**config.mk**
```make
export PLATFORM = ihp-sg13g2
export DESIGN_NAME = regfile_wb_arbiter
export DESIGN_NICKNAME = d
export VERILOG_FILES = /design/src/rtl/regfile_wb_arbiter.sv
export SDC_FILE = /design/constraint.sdc
export NUM_CORES = 1
export LEC_CHECK = 0
export ABC_AREA = 1
export ABC_CLOCK_PERIOD_IN_PS = 2400
export BUFFER_PORTS_ARGS = -buffer_cell sg13g2_buf_2
export CAP_MARGIN = 20
export CORE_AREA = 20 20 137 140
export DETAILED_ROUTE_END_ITERATION = 8
export DIE_AREA = 0 0 157 160
export PLACE_DENSITY = 0.82
export REMOVE_ABC_BUFFERS = 1
export SYNTH_ARGS = -nofsm -noshare
export SYNTH_HDL_FRONTEND = slang
export SYNTH_SLANG_ARGS = --single-unit
```
**constraint.sdc**
```tcl
create_clock -name clk -period 2.4 [get_ports clk]
set_clock_uncertainty 0.15 [all_clocks]
set_input_delay 0.48 -clock clk [delete_from_list [all_inputs] [get_ports clk]]
set_output_delay 0.48 -clock clk [all_outputs]
set_load 0.02 [all_outputs]
```
**src/rtl/regfile_wb_arbiter.sv**
```systemverilog
// Write-back arbiter: round-robin choice between the ALU (A) and load unit (B),
// a one-entry write stage in front of the register file, and a pending-write scoreboard.
module regfile_wb_arbiter #(
  parameter int XLEN    = 32,
  parameter bit RR_INIT = 1'b0
) (
  input  logic            clk,
  input  logic            rst,
  input  logic            a_valid,
  input  logic [4:0]      a_rd,
  input  logic [XLEN-1:0] a_data,
  output logic            a_ready,
  input  logic            b_valid,
  input  logic [4:0]      b_rd,
  input  logic [XLEN-1:0] b_data,
  output logic            b_ready,
  input  logic            hold,
  input  logic            issue_valid,
  input  logic [4:0]      issue_rd,
  output logic            rf_we,
  output logic [4:0]      rf_rd,
  output logic [XLEN-1:0] rf_wdata,
  output logic [31:0]     busy,
  output logic            last_grant
);

  // Handshake: a request transfers on a rising edge where x_valid && x_ready.
  // Ready is only raised for a valid requester, so ready alone means "accepted
  // this cycle"; requesters hold valid/rd/data stable until they see ready.
  logic            r_ptr;
  logic            r_last_grant;
  logic            r_stage_valid;
  logic [4:0]      r_stage_rd;
  logic [XLEN-1:0] r_stage_data;
  logic [31:0]     r_busy;

  logic            w_contend;
  logic            w_a_xfer;
  logic            w_b_xfer;
  logic            w_xfer;
  logic            w_rf_we;
  logic [31:0]     w_set;
  logic [31:0]     w_clr;

  always_comb begin
    a_ready = !rst && !hold && a_valid && (!b_valid || !r_ptr);
    b_ready = !rst && !hold && b_valid && (!a_valid ||  r_ptr);
  end

  assign w_contend = a_valid && b_valid;
  assign w_a_xfer  = a_valid && a_ready;
  assign w_b_xfer  = b_valid && b_ready;
  assign w_xfer    = w_a_xfer || w_b_xfer;

  // Pointer names the loser of the last contended transfer; solo transfers leave it alone.
  always_ff @(posedge clk or posedge rst) begin
    if (rst) begin
      r_ptr        <= RR_INIT;
      r_last_grant <= RR_INIT;
    end else if (w_xfer) begin
      r_last_grant <= w_b_xfer;
      if (w_contend) r_ptr <= w_a_xfer;
    end
  end

  // The stage drains every non-hold cycle; hold freezes valid, rd and data alike.
  always_ff @(posedge clk or posedge rst) begin
    if (rst) begin
      r_stage_valid <= 1'b0;
      r_stage_rd    <= '0;
      r_stage_data  <= '0;
    end else if (!hold) begin
      r_stage_valid <= w_xfer;
      if (w_xfer) begin
        r_stage_rd   <= w_b_xfer ? b_rd   : a_rd;
        r_stage_data <= w_b_xfer ? b_data : a_data;
      end
    end
  end

  assign w_rf_we = r_stage_valid && !hold && (r_stage_rd != 5'd0);

  // Set wins over clear so a re-issued destination stays pending.
  always_comb begin
    w_set = '0;
    w_clr = '0;
    if (issue_valid) w_set = 32'd1 << issue_rd;
    if (w_rf_we)     w_clr = 32'd1 << r_stage_rd;
  end

  always_ff @(posedge clk or posedge rst) begin
    if (rst) r_busy <= '0;
    else     r_busy <= ((r_busy & ~w_clr) | w_set) & ~32'd1;
  end

  assign rf_we      = w_rf_we;
  assign rf_rd      = r_stage_rd;
  assign rf_wdata   = r_stage_data;
  assign busy       = r_busy;
  assign last_grant = r_last_grant;

endmodule

```
**ihp-sg13g2_excerpts/config.mk**
```make
# Some lines of ihp-sg13g2/config.mk
# The design's config.mk overrides what is set with ?=.
export DONT_USE_CELLS += \
sg13g2_lgcp_1 \
sg13g2_sighold \
sg13g2_slgcp_1 \
sg13g2_dfrbp_2
export CORE_MARGIN ?= 17.5
export PLACE_DENSITY ?= 0.65
export MIN_ROUTING_LAYER    ?= Metal2
export MAX_ROUTING_LAYER    ?= Metal5
```
**ihp-sg13g2_excerpts/tech.lef**
```lef
# Some lines of ihp-sg13g2/lef/sg13g2_tech.lef
LAYER Metal2
  TYPE ROUTING ;
  DIRECTION VERTICAL ;
  PITCH 0.48 ;
  WIDTH 0.20 ;
END Metal2
LAYER Metal3
  TYPE ROUTING ;
  DIRECTION HORIZONTAL ;
  PITCH 0.42 ;
  WIDTH 0.20 ;
END Metal3
LAYER Metal4
  TYPE ROUTING ;
  DIRECTION VERTICAL ;
  PITCH 0.48 ;
  WIDTH 0.20 ;
END Metal4
LAYER Metal5
  TYPE ROUTING ;
  DIRECTION HORIZONTAL ;
  PITCH 0.42 ;
  WIDTH 0.20 ;
END Metal5
# Some lines of ihp-sg13g2/lef/sg13g2_stdcell.lef
SITE CoreSite
  CLASS CORE ;
  SIZE 0.48 BY 3.78 ;
END CoreSite
```
**ihp-sg13g2_excerpts/setRC.tcl**
```tcl
# Some lines of ihp-sg13g2/setRC.tcl
# Resistance in kohm and capacitance in pF, per um of wire. Final timing uses extracted values instead.
set_layer_rc -layer Metal2 -resistance 2.53519E-03 -capacitance 1.69121E-04
set_layer_rc -layer Metal3 -resistance 1.54329E-03 -capacitance 1.82832E-04
set_layer_rc -layer Metal4 -resistance 6.31424E-04 -capacitance 1.66454E-04
set_layer_rc -layer Metal5 -resistance 6.84051E-04 -capacitance 8.57431E-05
set_wire_rc -signal -resistance 2.07259E-03 -capacitance 1.73072E-04
set_wire_rc -clock -resistance 2.48603E-03 -capacitance 1.44812E-04
```
**ihp-sg13g2_excerpts/cells.lib**
```liberty
/* Parts of the Liberty data used for synthesis and timing (excerpt, values as in the source).
   Cells: for some kinds of gate, the type with the most total area after synthesis of the first
   run. Some cells of the worst setup path after layout of the first run are included. Some of that
   path's arcs have their delay table, with only the index points near the path's slews and loads.
   The other tables are samples, cut to their first index points. Other cells, attributes and tables
   are omitted. */
/* ihp-sg13g2/lib/sg13g2_stdcell_typ_1p20V_25C.lib */
library (sg13g2_stdcell_typ_1p20V_25C) {
  delay_model : table_lookup;
  capacitive_load_unit (1,pf);
  leakage_power_unit : "1pW";
  time_unit : "1ns";
  voltage_unit : "1V";
  nom_temperature : 25;
  nom_voltage : 1.2;
  operating_conditions (sg13g2_stdcell_typ_1p20V_25C) {
    process : 1;
    temperature : 25;
    voltage : 1.2;
  }
  lu_table_template (TIMING_DELAY_7x7ds1) {
    variable_1 : input_net_transition;
    variable_2 : total_output_net_capacitance;
  }
  power_lut_template (passive_POWER_7x1ds1) {
    variable_1 : input_transition_time;
  }
  cell (sg13g2_a21oi_1) {
    area : 9.072;
    cell_leakage_power : 114.477;
    pin (Y) {
      direction : "output";
      function : "!((A1*A2)+B1)";
    }
    pin (A1) {
      direction : "input";
      capacitance : 0.00301392;
    }
    pin (A2) {
      direction : "input";
      capacitance : 0.00304949;
    }
    pin (B1) {
      direction : "input";
      capacitance : 0.00287829;
    }
  }
  cell (sg13g2_buf_2) {
    area : 9.072;
    pin (X) {
      direction : "output";
      function : "A";
      timing () {
        related_pin : "A";
        timing_sense : positive_unate;
        timing_type : combinational;
        cell_rise (TIMING_DELAY_7x7ds1) {
          index_1 ("0.0966, 0.174, 0.3294");
          index_2 ("0.001, 0.0468, 0.078");
          values ( \
            "0.0935084, 0.164723, 0.20844", \
            "0.117733, 0.190429, 0.234213", \
            "0.152792, 0.229717, 0.272788" \
          );
        }
      }
    }
    pin (A) {
      direction : "input";
      capacitance : 0.00261926;
    }
  }
  cell (sg13g2_dfrbpq_1) {
    area : 48.9888;
    cell_leakage_power : 510.516;
    pin (Q) {
      direction : "output";
      function : "IQ";
    }
    pin (CLK) {
      direction : "input";
      capacitance : 0.00276968;
      internal_power () {
        rise_power (passive_POWER_7x1ds1) {
          index_1 ("0.0186, 0.0966, 0.174");
          values ( \
            "0.0110468, 0.0106605, 0.0106869" \
          );
        }
      }
    }
    pin (D) {
      direction : "input";
      capacitance : 0.00141962;
    }
    pin (RESET_B) {
      direction : "input";
      capacitance : 0.00508666;
    }
    ff (IQ,IQN) {
      clear : "RESET_B'";
      clocked_on : "CLK";
      next_state : "D";
    }
  }
  cell (sg13g2_inv_1) {
    area : 5.4432;
    pin (Y) {
      direction : "output";
      function : "!(A)";
      timing () {
        related_pin : "A";
        timing_sense : negative_unate;
        timing_type : combinational;
        cell_rise (TIMING_DELAY_7x7ds1) {
          index_1 ("0.0966, 0.174, 0.3294, 0.6408");
          index_2 ("0.0234, 0.039");
          values ( \
            "0.127379, 0.172342", \
            "0.16103, 0.211237", \
            "0.213087, 0.276414", \
            "0.288689, 0.374069" \
          );
        }
      }
    }
    pin (A) {
      direction : "input";
      capacitance : 0.00286745;
    }
  }
  cell (sg13g2_nand2_1) {
    area : 7.2576;
    cell_leakage_power : 81.2456;
    pin (Y) {
      direction : "output";
      function : "!(A*B)";
      timing () {
        related_pin : "A";
        timing_sense : negative_unate;
        timing_type : combinational;
        cell_fall (TIMING_DELAY_7x7ds1) {
          index_1 ("0.0186, 0.0966");
          index_2 ("0.039, 0.0648");
          values ( \
            "0.187883, 0.29313", \
            "0.230177, 0.335584" \
          );
        }
      }
    }
    pin (A) {
      direction : "input";
      capacitance : 0.00288593;
    }
    pin (B) {
      direction : "input";
      capacitance : 0.00297812;
    }
  }
  cell (sg13g2_nor3_2) {
    area : 16.3296;
    pin (Y) {
      direction : "output";
      function : "!(A+B+C)";
      timing () {
        related_pin : "A";
        timing_sense : negative_unate;
        timing_type : combinational;
        cell_rise (TIMING_DELAY_7x7ds1) {
          index_1 ("0.0186, 0.0966");
          index_2 ("0.001, 0.0468");
          values ( \
            "0.0698204, 0.274513", \
            "0.0948904, 0.301871" \
          );
        }
      }
    }
    pin (A) {
      direction : "input";
      capacitance : 0.00575969;
    }
    pin (B) {
      direction : "input";
      capacitance : 0.0057518;
    }
    pin (C) {
      direction : "input";
      capacitance : 0.00557185;
    }
  }
  cell (sg13g2_o21ai_1) {
    area : 9.072;
    cell_leakage_power : 126.64;
    pin (Y) {
      direction : "output";
      function : "!((A1+A2)*B1)";
    }
    pin (A1) {
      direction : "input";
      capacitance : 0.00337155;
    }
    pin (A2) {
      direction : "input";
      capacitance : 0.0033406;
    }
    pin (B1) {
      direction : "input";
      capacitance : 0.00320963;
    }
  }
}
```
# Cells and area after synthesis of the first run, for the excerpt's cell types
synth_cells_by_type:
  columns: ["cell", "n", "total_area_um2"]
  rows:
  - ["dfrbpq_1", 71, 3478.2]
  - ["nand2_1", 124, 899.9]
  - ["o21ai_1", 51, 462.7]
  - ["a21oi_1", 43, 390.1]
  - ["inv_1", 61, 332.0]
  - ["buf_2", 13, 117.9]
  - ["nor3_2", 1, 16.3]
  - ["types not in the excerpt (17)", 108, 1126.7]
  - ["all cells", 472, 6824.0]

# Cell delays on the worst setup path of the routed design of the first run
# Loads are pin plus wire capacitance. Wire resistance can move a delay away from a plain table lookup.
layout_launch:
  path_type: "in2out"
  port_arrival_ns: 0.4800
layout_arcs:
  columns: ["cell", "pins", "edge_in_out", "wire_delay_in_ns", "input_transition_ns", "output_load_pF", "arc_delay_ns", "out_arrival_ns"]
  rows:
  - ["buf_2", "A->X", "fall->fall", 0.0000, 0.0001, 0.0216, 0.0799, 0.5599]
  - ["nor3_2", "A->Y", "fall->rise", 0.0002, 0.0444, 0.0074, 0.1067, 0.6668]
  - ["nand2_1", "A->Y", "rise->fall", 0.0001, 0.0813, 0.0470, 0.2539, 0.9208]
  - ["inv_1", "A->Y", "fall->rise", 0.0004, 0.2701, 0.0273, 0.2079, 1.1291]
  - ["buf_2", "A->X", "rise->rise", 0.0002, 0.1624, 0.0263, 0.1538, 1.2831]
layout_path_end:
  t_arrival_ns: 1.2836
  t_required_ns: 1.7700
  path_slack_ns: 0.4864

==> reports/qor.csv, run 1 <==
stage,metric,value,unit
timing,RSZ-0062 raised after global routing,false,
timing,final setup fails,0,
floorplan,Placement Rows,31,
timing,final count of hold timing violations,0,
status,status,"finished, violations left",
pwr,Total Power,3.58,mW
floorplan,Die Ht,160,um
detailed_routing,first-pass iteration count of the detailed router,5,
floorplan,die span in x,157,um
floorplan,# IOs,158,
job,max-cap viol count,0,
floorplan,Well Taps,0,
pwr,Sequential Power Share,56.5,%
pwr,clock network power share,23.4,%
timing,Final Critical Period,1.91,ns
detailed_routing,DRT antenna net count,0,
timing,fin. max-slew vios,0,
logic_synthesis,top-area cell type share of the netlist area,51.0,%
floorplan,die area,25100,sq um
grt,GRT Overall Usage,8.95,%
worst_hold_path,Hold Path Class,reg2reg,
worst_setup_path,CP Capture Type,primary output,
detailed_routing,WL per Instance,24.4,um
grt,vias in the first global route,3868,
detailed_routing,Metal4 routed WL,721,um
pwr,NetSw,0.857,mW
logic_synthesis,simple-gate share of the synthesized area,25.3,%
detailed_routing,number of DRC markers in iteration 0,238,
final_layout,share of cells above drive strength 1,26.6,%
logic_synthesis,"FF+latch count, synth",71,
logic_synthesis,Mapped Area,6820,sq um
pwr,combinational power share,20.1,%
pwr,Leak Pwr,364,nW
worst_setup_path,CP arrival,1.28,ns
status,violated checks,fanout limit,
worst_setup_path,CP required,1.77,ns
detailed_routing,Top Layer Used,Metal5,
final_layout,Nets,754,
final_layout,# diodes,0,
cts,post-CTS sizing,0,
cts,htree depth,4,
cts,Post-CTS Setup Bufs,0,
timing,fin crit share,79.7,%
detailed_routing,DRC,0,
placement,DP HPWL,13700,um
timing,pins over their fanout limit,1,
logic_synthesis,XOR/XNOR Fraction of Synth Area,0.213,%
cts,Root Driver,buf_4,
logic_synthesis,top post-synthesis cells by area,"dfrbpq_1 (51%), nand2_1 (13%), o21ai_1 (6.8%)",
grt,Congestion Overflow GR,0,
final_layout,Non-Filler Instances,676,
logic_synthesis,"Primary FF master, synth",dfrbpq_1,
cts,clock buffer depth,2,
pwr,switch share,23.9,%
pwr,Peak VDD IR,6.62,mV
final_layout,FILL cells,716,
logic_synthesis,top cell type by total area after synthesis,dfrbpq_1,
timing,Slew @ Worst Pin,0.314,ns
logic_synthesis,Cell variety after synth,24,
logic_synthesis,post-synthesis compound-gate area fraction,12.7,%
timing,fmax,523,MHz
logic_synthesis,Syn Area/Cell,14.5,sq um
logic_synthesis,multiplexer share of the synthesized area,0,%
placement,placer congestion estimate,0.619,
logic_synthesis,Syn Inst Count,472,
logic_synthesis,largest family of logic cells by synthesized area,simple AND/OR/NAND/NOR gates,
detailed_routing,via count,3881,
grt,first-pass GRT wire length,25100,um
detailed_routing,WL Metal2,8030,um
cts,Clock Latency Late Sink,0.34,ns
grt,largest net degree at the start of global routing,17,
detailed_routing,routed wl Metal3,7760,um
cts,CTS Hold Buffers Added,0,
cts,CTS buffer count,17,
pwr,Power Internal,2.72,mW
floorplan,initial core utilization,49.9,%
timing,Worst slew margin,87.5,%
placement,pre-CTS setup slack,0.433,ns
final_layout,Layout area overhead,27.1,%
logic_synthesis,most frequent cell after synthesis,nand2_1,
logic_synthesis,register area share after synthesis,51.0,%
final_layout,sequential cell area,3480,sq um
logic_synthesis,Yosys warnings,1,
timing,worst setup margin,0.486,ns
worst_setup_path,startpoint types,input port,
placement,dpl cells,650,
detailed_routing,Via-to-Cell Ratio,5.74,
worst_setup_path,critical path class,in2out,
detailed_routing,final wirelength,16500,um
worst_setup_path,CP Max Fanout,8,
cts,CTS tree,built,
grt,initial antenna violation count,0,
floorplan,CORE AREA,13700,sq um
placement,Buffers on Ports,156,
pwr,Power Dens Cells,413,nW/um^2
final_layout,Multi-input gate area,2610,sq um
logic_synthesis,Synth top cells by count,"nand2_1 (124), dfrbpq_1 (71), inv_1 (61), o21ai_1 (51), a21oi_1 (43)",
cts,CTS Sinks,71,
cts,Clock transition at path regs,0.03,ns
## final cells by class
| class | instances | area share (%) |
|---|---|---|
| Clock inverter | 9 | 0.565 |
| Clock buffer | 17 | 4.52 |
| Timing Repair Buffer | 208 | 20.7 |
| Tie cell | 1 | 0.0837 |
| Sequential cell | 71 | 40.1 |
| Multi-Input combinational cell | 307 | 30.0 |
| Inverter | 63 | 4.00 |
## state kept, by name, summed over array words and instances (netlist names)
| signal | count |
|---|---|
| rf_rd | 5 |
| busy | 31 |
| r_ptr | 1 |
| last_grant | 1 |
| r_stage_valid | 1 |
| rf_wdata | 32 |
## kinds of logic after synthesis
| logic type | count (synthesis) |
|---|---|
| flip-flops | 71 |
| buffers and inverters | 93 |
| other | 1 |
| AO/OA/AOI/OAI | 95 |
| XOR/XNOR | 1 |
| AND/OR/NAND/NOR | 211 |
## worst max-delay path: stages
cell and delay [ns]:
buf_2 0.08, nor3_2 0.11, nand2_1 0.25, inv_1 0.21, buf_2 0.15
## metrics by stage
stage	hold WS, ns	util [%]	setup TNS (ns)	cell area [sq um]
2_1_floorplan	0.114	-	-10.71	6440
3_3_place_gp	0.128	60.2	0	8230
3_5_place_dp	0.129	60.2	0	8230
4_1_cts	0.140	63.5	0	8670
5_1_grt	0.154	63.5	0	8670
6_report	0.137	63.5	0	8670
## layout by cell type, fill, tap and decap left out, drive strengths merged, types with 8 or more instances in the layout
cell type  instances
buf              225
nand2            125
inv               72
dfrbpq            71
o21ai             51
a21oi             43
nand3             24
nor3              18
nand4             17
nor2b             10
nor2               8
## power by group through the flow
stage / Clock [mW] / Sequential [mW] / Combinational [mW]
after floorplan: 0 / 2.17 / 0.230
after global placement: 0 / 2.03 / 0.714
after detailed placement: 0 / 2.04 / 0.726
after CTS: 0.857 / 2.03 / 0.729
after global routing: 0.902 / 2.04 / 0.788
final: 0.840 / 2.02 / 0.720
## routing by layer
metal	vias up	global-route usage [%]
Metal1	1978	-
Metal2	1769	21.1
Metal5	-	0
Metal4	2	0.233
Metal3	132	15.0
## path summary, 6_finish.rpt
| check | cells past startpoint | slack, ns | startpoint | endpoint |
|---|---|---|---|---|
| min reg2reg | 2 | 0.14 | busy[13] | busy[13] |
| max reg2reg | 9 | 0.81 | r_ptr | rf_wdata[2] |
| min in group asynchronous | 2 | 0.37 | rst | r_stage_valid |
| min | 2 | 0.14 | busy[13] | busy[13] |
| max in group asynchronous | 4 | 1.23 | rst | busy[13] |
| max | 5 | 0.49 | hold | b_ready |
Note: power is estimated with default switching activity, not from simulation.
==> run 2, diff against run 1 <==
--- a/config.mk
+++ b/config.mk
@@ -5,14 +5,14 @@
 export SDC_FILE = /design/constraint.sdc
 export NUM_CORES = 1
 export LEC_CHECK = 0
-export ABC_AREA = 1
-export ABC_CLOCK_PERIOD_IN_PS = 2400
+export ABC_AREA = 0
+export ABC_CLOCK_PERIOD_IN_PS = 1640
 export BUFFER_PORTS_ARGS = -buffer_cell sg13g2_buf_2
 export CAP_MARGIN = 20
 export CORE_AREA = 20 20 137 140
 export DETAILED_ROUTE_END_ITERATION = 8
 export DIE_AREA = 0 0 157 160
-export PLACE_DENSITY = 0.82
+export PLACE_DENSITY = 0.77
 export REMOVE_ABC_BUFFERS = 1
 export SYNTH_ARGS = -nofsm -noshare
 export SYNTH_HDL_FRONTEND = slang
==> constraint.sdc (replaced) <==
create_clock -name clk -period 1.64 [get_ports clk]
set_clock_uncertainty 0.15 [all_clocks]
set_input_delay 0.328 -clock clk [delete_from_list [all_inputs] [get_ports clk]]
set_output_delay 0.328 -clock clk [all_outputs]
set_load 0.02 [all_outputs]
==> run 2 against run 1 <==
Compared with the run above:
- the flow still finishes with violations (fanout limit)
- die area unchanged
- first-iteration DRC count down 29%
- routed wire length decreased by 2.0%
- largest cell class unchanged
- largest power group unchanged
==> reports/qor.csv, run 2 <==
stage,metric,value,unit,change
final_layout,"commonest cells after routing, fill and taps aside","buf_2 (164), dfrbpq_1 (71), o21ai_1 (64)",,
floorplan,die span in x,157,um,unchanged
floorplan,# IOs,158,,unchanged
worst_setup_path,worst r2r src,r_ptr,,
floorplan,initial core utilization,43.0,%,-6.9 points
cts,CTS Sinks,71,,unchanged
worst_setup_path,CP arrival,1.06,ns,-0.22 ns
pwr,Leak Pwr,411,nW,+13%
detailed_routing,number of DRC markers in iteration 0,168,,-29%
worst_setup_path,Buffers & Inverters on Critical Path,1,,-2
worst_hold_path,worst hold endpoint,rf_wdata[8],,
placement,placer congestion estimate,0.625,,+0.99%
grt,Metal4 GRT Util,0.0716,%,-0.16 points
worst_setup_path,R2R setup slack,0.38,ns,-0.43 ns
timing,fin crit share,93.9,%,
grt,grt Metal2 use,19.7,%,-1.4 points
worst_setup_path,startpoint types,register,,
placement,pre-CTS setup slack,0.169,ns,-0.263 ns
floorplan,CORE AREA,13700,sq um,unchanged
detailed_routing,WL per Instance,28.8,um,+18%
grt,initial antenna violation count,0,,unchanged
status,status,"finished, violations left",,
floorplan,Well Taps,0,,unchanged
logic_synthesis,top-area cell type share of the netlist area,59.1,%,+8.2 points
worst_setup_path,CP Capture Type,primary output,,
timing,RSZ-0062 raised after global routing,false,,
timing,Final Critical Period,1.54,ns,
pwr,Power Dens Cells,652,nW/um^2,+58%
detailed_routing,Via-to-Cell Ratio,5.96,,+3.9%
worst_setup_path,R2R Path End,rf_wdata[13],,
worst_setup_path,CP Max Fanout,7,,-1
worst_setup_path,"Slowest-stage cell, CP",dfrbpq_1,,
grt,Congestion Overflow GR,0,,unchanged
cts,Clock Latency Late Sink,0.33,ns,about the same
grt,most used routing layer,Metal2,,
logic_synthesis,"Primary FF master, synth",dfrbpq_1,,
detailed_routing,first-pass iteration count of the detailed router,4,,-1
logic_synthesis,Syn Area/Cell,16.8,sq um,+16%
cts,htree depth,4,,unchanged
logic_synthesis,most frequent cell after synthesis,dfrbpq_1,,
detailed_routing,Metal4 routed WL,465,um,-36%
timing,Slew @ Worst Pin,0.316,ns,+0.00188 ns
cts,CTS buffer count,17,,unchanged
worst_setup_path,critical path class,reg2out,,
grt,Metal3 Use GR,15.4,%,+0.40 points
job,max-cap viol count,0,,unchanged
floorplan,Placement Rows,31,,unchanged
placement,DP HPWL,13200,um,-3.8%
worst_setup_path,"CP delay by family, top",simple AND/OR/NAND/NOR gates,,
detailed_routing,DRT antenna net count,0,,unchanged
timing,pins over their fanout limit,1,,unchanged
grt,first-pass GRT wire length,24100,um,-3.9%
worst_hold_path,HP Start,a_data[8],,
worst_hold_path,Hold Path Depth,3,,+1
final_layout,share of cells above drive strength 1,32.7,%,+6.1 points
status,violated checks,fanout limit,,
logic_synthesis,top cell type by total area after synthesis,dfrbpq_1,,
worst_hold_path,Hold Path Class,in2reg,,
cts,Clock transition at path regs,0.03,ns,about the same
placement,Buffers on Ports,156,,unchanged
detailed_routing,routed wl Metal3,8060,um,+3.9%
timing,fin. max-slew vios,0,,unchanged
worst_setup_path,CP peak stage delay,0.22,ns,-0.03 ns
timing,final count of hold timing violations,0,,unchanged
timing,fmax,649,MHz,
worst_setup_path,Worst path depth,4,,-1
timing,Worst slew margin,87.4,%,about the same
worst_setup_path,CP required,1.16,ns,-0.61 ns
floorplan,die area,25100,sq um,unchanged
detailed_routing,via count,3351,,-14%
cts,Post-CTS Setup Bufs,0,,unchanged
logic_synthesis,Cell variety after synth,21,,-13%
logic_synthesis,register area share after synthesis,59.1,%,+8.2 points
floorplan,Die Ht,160,um,unchanged
worst_setup_path,R2R depth,7,,-2
timing,worst setup margin,0.0996,ns,-0.387 ns
logic_synthesis,top post-synthesis cells by area,"dfrbpq_1 (59%), o21ai_1 (9.9%), a22oi_1 (6.8%)",,
logic_synthesis,"FF+latch count, synth",71,,unchanged
timing,final setup fails,0,,unchanged
pwr,Peak VDD IR,16.7,mV,+150%
grt,largest net degree at the start of global routing,17,,unchanged
final_layout,Final Util,58.4,%,-5.0 points
grt,GRT Overall Usage,8.72,%,-0.23 points
cts,CTS tree,built,,
final_layout,"leading cell type in the layout, fill and taps excluded",buf_2,,
final_layout,# diodes,0,,unchanged
final_layout,max reg flops,32,,unchanged
worst_setup_path,cells along the critical path,or2_1 -> nor4_1 -> nor2b_1 -> buf_2,,
logic_synthesis,Yosys warnings,1,,unchanged
logic_synthesis,Synth top cells by count,"dfrbpq_1 (71), o21ai_1 (64), nand2_1 (47), inv_1 (40), a21oi_1 (38)",,
cts,Root Driver,buf_4,,
final_layout,Layout area overhead,35.8,%,
detailed_routing,DRC,0,,unchanged
logic_synthesis,Mapped Area,5880,sq um,-14%
grt,vias in the first global route,3466,,-10%
final_layout,Nets,640,,-15%
detailed_routing,final wirelength,16200,um,-2.0%
logic_synthesis,Syn Inst Count,351,,-26%
cts,clock buffer depth,2,,unchanged
detailed_routing,WL Metal2,7650,um,-4.6%
-- run 2: changes by cell type in the layout (fill, tap and decap cells not counted), sizes merged, moves of 2 or more --
| cell | delta |
|---|---|
| inv | -23 |
| o21ai | +13 |
| nand2b | -2 |
| a22oi | +37 |
| nor2 | -5 |
| dlygate4sd3 | +7 |
| nor3 | -18 |
| a21oi | -5 |
| nand2 | -78 |
| nand4 | -14 |
| buf | -12 |
| nand3 | -13 |
| or2 | +5 |
| nor2b | -4 |
-- run 2: logic make-up (layout without fill, tap and decap cells) --
family          Yosys count  in the layout  synth area share [%]
compound gates          139            139                  22.6
simple gates             81             81                  11.2
flops                    71             71                  59.1
buf+inv                  58            269                  6.73
other cells               1              1                 0.123
xor+xnor                  1              1                 0.247
-- run 2: how the worst max path moves through the flow --
stage	from	end
after floorplan	hold	rf_wdata[12]
after global placement	hold	rf_wdata[26]
after detailed placement	hold	rf_wdata[22]
after CTS	rf_rd[0]	rf_we
after global routing	rf_rd[0]	rf_we
final	rf_rd[0]	rf_we
-- run 2: area by class of cell --
class	instances	area [sq um]
clock buffer	17	392
clock inverter	9	49.0
fill	735	5680
inverter	40	218
multi-input combinational	221	2000
sequential	71	3480
tie	1	7.26
timing repair buffer	203	1840
-- run 2: tightest hold or removal path, stage by stage --
cell     delay (ns)
buf_2          0.06
nand2_1        0.03
a22oi_1        0.05
-- run 2: through the flow --
stage	hold slack [ns]	TNS [ns]	power [mW]	cell area [sq um]	instances
after floorplan	0.114	-56.61	3.47	5700	333
after global placement	0.134	0	3.96	7430	529
after detailed placement	0.136	0	3.99	7430	529
after CTS	0.00144	0	5.23	7870	555
after global routing	0.000365	0	5.43	7990	562
final	0.0183	0	5.21	7990	562
-- run 2: what timing repair did --
| item | in CTS | in global routing |
|---|---|---|
| resized for setup | 0 | 0 |
| setup endpoints to repair | 0 | 0 |
| hold endpoints to repair | 0 | 7 |
| hold buffers | 0 | 7 |
-- run 2: routing by layer --
metal	vias to the layer above	part of all wire (%)
Metal3	110	50
Metal1	1694	-
Metal5	-	0.043
Metal4	2	2.9
Metal2	1545	47
-- run 2: where the power goes --
part	switching [mW]	total, mW	internal [mW]
Sequential	0.161	2.96	2.80
Combinational	0.619	1.02	0.404
Clock	0.473	1.22	0.750
==> run 3, diff against run 2 <==
--- a/config.mk
+++ b/config.mk
@@ -13,6 +13,7 @@
 export DETAILED_ROUTE_END_ITERATION = 8
 export DIE_AREA = 0 0 157 160
 export PLACE_DENSITY = 0.77
+export RECOVER_POWER = 50
 export REMOVE_ABC_BUFFERS = 1
 export SYNTH_ARGS = -nofsm -noshare
 export SYNTH_HDL_FRONTEND = slang
==> run 3 against run 2 <==
Compared with the run above:
- largest power group unchanged
- final cell count is the same
- die area is the same
- critical path type unchanged
- the flow still finishes with violations (fanout limit)
- critical endpoint unchanged
- core utilization shrank 0.42 points
==> reports/qor.csv, run 3 (same netlist as run 2, synthesis figures left out) <==
stage,metric,value,unit,change
placement,placer congestion estimate,0.625,,unchanged
final_layout,Layout area overhead,34.8,%,
floorplan,Placement Rows,31,,unchanged
grt,initial antenna violation count,0,,unchanged
worst_setup_path,crit path from,rf_rd[0],,
cts,clock buffer depth,2,,unchanged
detailed_routing,Via-to-Cell Ratio,5.98,,+0.21%
worst_setup_path,CP required,1.16,ns,about the same
timing,final count of hold timing violations,0,,unchanged
cts,CTS buffer count,17,,unchanged
worst_setup_path,CP Capture Type,primary output,,
grt,Congestion Overflow GR,0,,unchanged
final_layout,"leading cell type in the layout, fill and taps excluded",buf_2,,
timing,fmax,649,MHz,about the same
worst_setup_path,CP Max Fanout,7,,unchanged
final_layout,FILL cells,752,,+2.3%
grt,largest net degree at the start of global routing,17,,unchanged
worst_setup_path,CP arrival,1.06,ns,about the same
detailed_routing,final wirelength,16200,um,-0.16%
timing,Worst slew margin,88.2,%,+0.78 points
worst_setup_path,worst r2r src,r_ptr,,
final_layout,Final Util,58.0,%,-0.42 points
cts,CTS Hold Buffers Added,0,,unchanged
floorplan,initial core utilization,43.0,%,unchanged
cts,Clock Latency Late Sink,0.33,ns,about the same
pwr,Peak VDD IR,16.8,mV,+0.11%
final_layout,share of cells above drive strength 1,27.8,%,-5.0 points
worst_setup_path,"Slowest-stage cell, CP",dfrbpq_1,,
final_layout,Nets,640,,unchanged
worst_setup_path,cells along the critical path,or2_1 -> nor4_1 -> nor2b_1 -> buf_2,,
status,status,"finished, violations left",,
detailed_routing,DRT antenna net count,0,,unchanged
worst_setup_path,critical path class,reg2out,,
cts,htree depth,4,,unchanged
job,max-cap viol count,0,,unchanged
grt,vias in the first global route,3466,,unchanged
pwr,Power Dens Cells,654,nW/um^2,+0.28%
cts,Clock transition at path regs,0.03,ns,about the same
timing,final setup fails,0,,unchanged
detailed_routing,WL per Instance,28.8,um,-0.16%
floorplan,Well Taps,0,,unchanged
cts,Root Driver,buf_4,,
cts,post-CTS sizing,0,,unchanged
cts,Post-CTS Setup Bufs,0,,unchanged
worst_setup_path,CP Capture Point,rf_we,,
cts,CTS Sinks,71,,unchanged
cts,CTS tree,built,,
pwr,Leak Pwr,411,nW,about the same
worst_hold_path,Hold Path Class,in2reg,,
timing,pins over their fanout limit,1,,unchanged
grt,GRT Overall Usage,8.72,%,unchanged
grt,first-pass GRT wire length,24100,um,unchanged
placement,DP HPWL,13200,um,unchanged
detailed_routing,first-pass iteration count of the detailed router,4,,unchanged
final_layout,Non-Filler Instances,562,,unchanged
timing,fin. max-slew vios,0,,unchanged
final_layout,# diodes,0,,unchanged
worst_setup_path,CP peak stage delay,0.23,ns,about the same
timing,RSZ-0062 raised after global routing,false,,
status,violated checks,fanout limit,,
floorplan,# IOs,158,,unchanged
final_layout,max reg flops,32,,unchanged
worst_setup_path,R2R setup slack,0.31,ns,-0.07 ns
placement,dpl cells,529,,unchanged
detailed_routing,number of DRC markers in iteration 0,228,,+36%
floorplan,die area,25100,sq um,unchanged
detailed_routing,via count,3358,,+0.21%
timing,fin crit share,94.0,%,about the same
timing,Final Critical Period,1.54,ns,+0.00106 ns
worst_setup_path,R2R Path End,rf_wdata[13],,
worst_setup_path,startpoint types,register,,
floorplan,CORE AREA,13700,sq um,unchanged
detailed_routing,DRC,0,,unchanged
worst_setup_path,R2R depth,7,,unchanged
floorplan,Die Ht,160,um,unchanged
placement,Buffers on Ports,156,,unchanged
floorplan,die span in x,157,um,unchanged
timing,Slew @ Worst Pin,0.296,ns,-0.0195 ns
final_layout,"commonest cells after routing, fill and taps aside","buf_2 (138), dfrbpq_1 (71), o21ai_1 (64)",,
## run 3: cell types whose count changed in the layout (fill, tap and decap cells not counted)
cell | before | now
buf_1 | 31 | 58
buf_2 | 164 | 138
buf_4 | 2 | 1
nor2_1 | 2 | 3
nor2_2 | 1 | 0
## run 3: worst min-delay path by stage
stage	start	end	slack [ns]	cells after the start
finish	a_data[8]	rf_wdata[8]	0.02	3
global route	a_data[24]	rf_wdata[24]	0.0004	3
CTS	a_data[18]	rf_wdata[18]	0.001	3
detailed placement	r_ptr	r_ptr	0.14	1
global placement	r_ptr	r_ptr	0.13	1
floorplan	r_stage_valid	r_stage_valid	0.11	2
## run 3: area by class of cell
| type | instances | area [sq um] | share of cell area, % |
|---|---|---|---|
| inverter | 40 | 218 | 2.75 |
| tie | 1 | 7.26 | 0.0915 |
| multi-input combinational | 221 | 2000 | 25.2 |
| clock inverter | 9 | 49.0 | 0.618 |
| timing repair buffer | 203 | 1790 | 22.5 |
| clock buffer | 17 | 392 | 4.94 |
| sequential | 71 | 3480 | 43.9 |
## run 3: routing by layer
metal | routed length, um | GRT usage, % | vias up
Metal3 | 8070 | 15.4 | 99
Metal4 | 411 | 0.0716 | 4
Metal5 | 18 | 0 | -
Metal2 | 7660 | 19.7 | 1562
Metal1 | - | - | 1693
## run 3: worst max-delay path, delay by kind of cell, from the launching register on
kind,cells,cell delay [ns]
flops,1,0.23
buf+inv,1,0.11
simple gates,3,0.40
## run 3: through the flow
stage	setup slack, ns	total power [mW]	setup TNS, ns	hold slack [ns]	cell area (sq um)
floorplan	-0.945	3.47	-56.61	0.114	5700
global route	0.0314	5.40	0	0.000365	7930
global placement	0.225	3.96	0	0.134	7430
CTS	0.105	5.23	0	0.00144	7870
finish	0.0985	5.18	0	0.0186	7930
detailed placement	0.169	3.99	0	0.136	7430
## run 3: report_power, final
| part | internal [mW] | switching [mW] |
|---|---|---|
| sequential | 2.80 | 0.160 |
| combinational | 0.382 | 0.618 |
| clock | 0.750 | 0.474 |
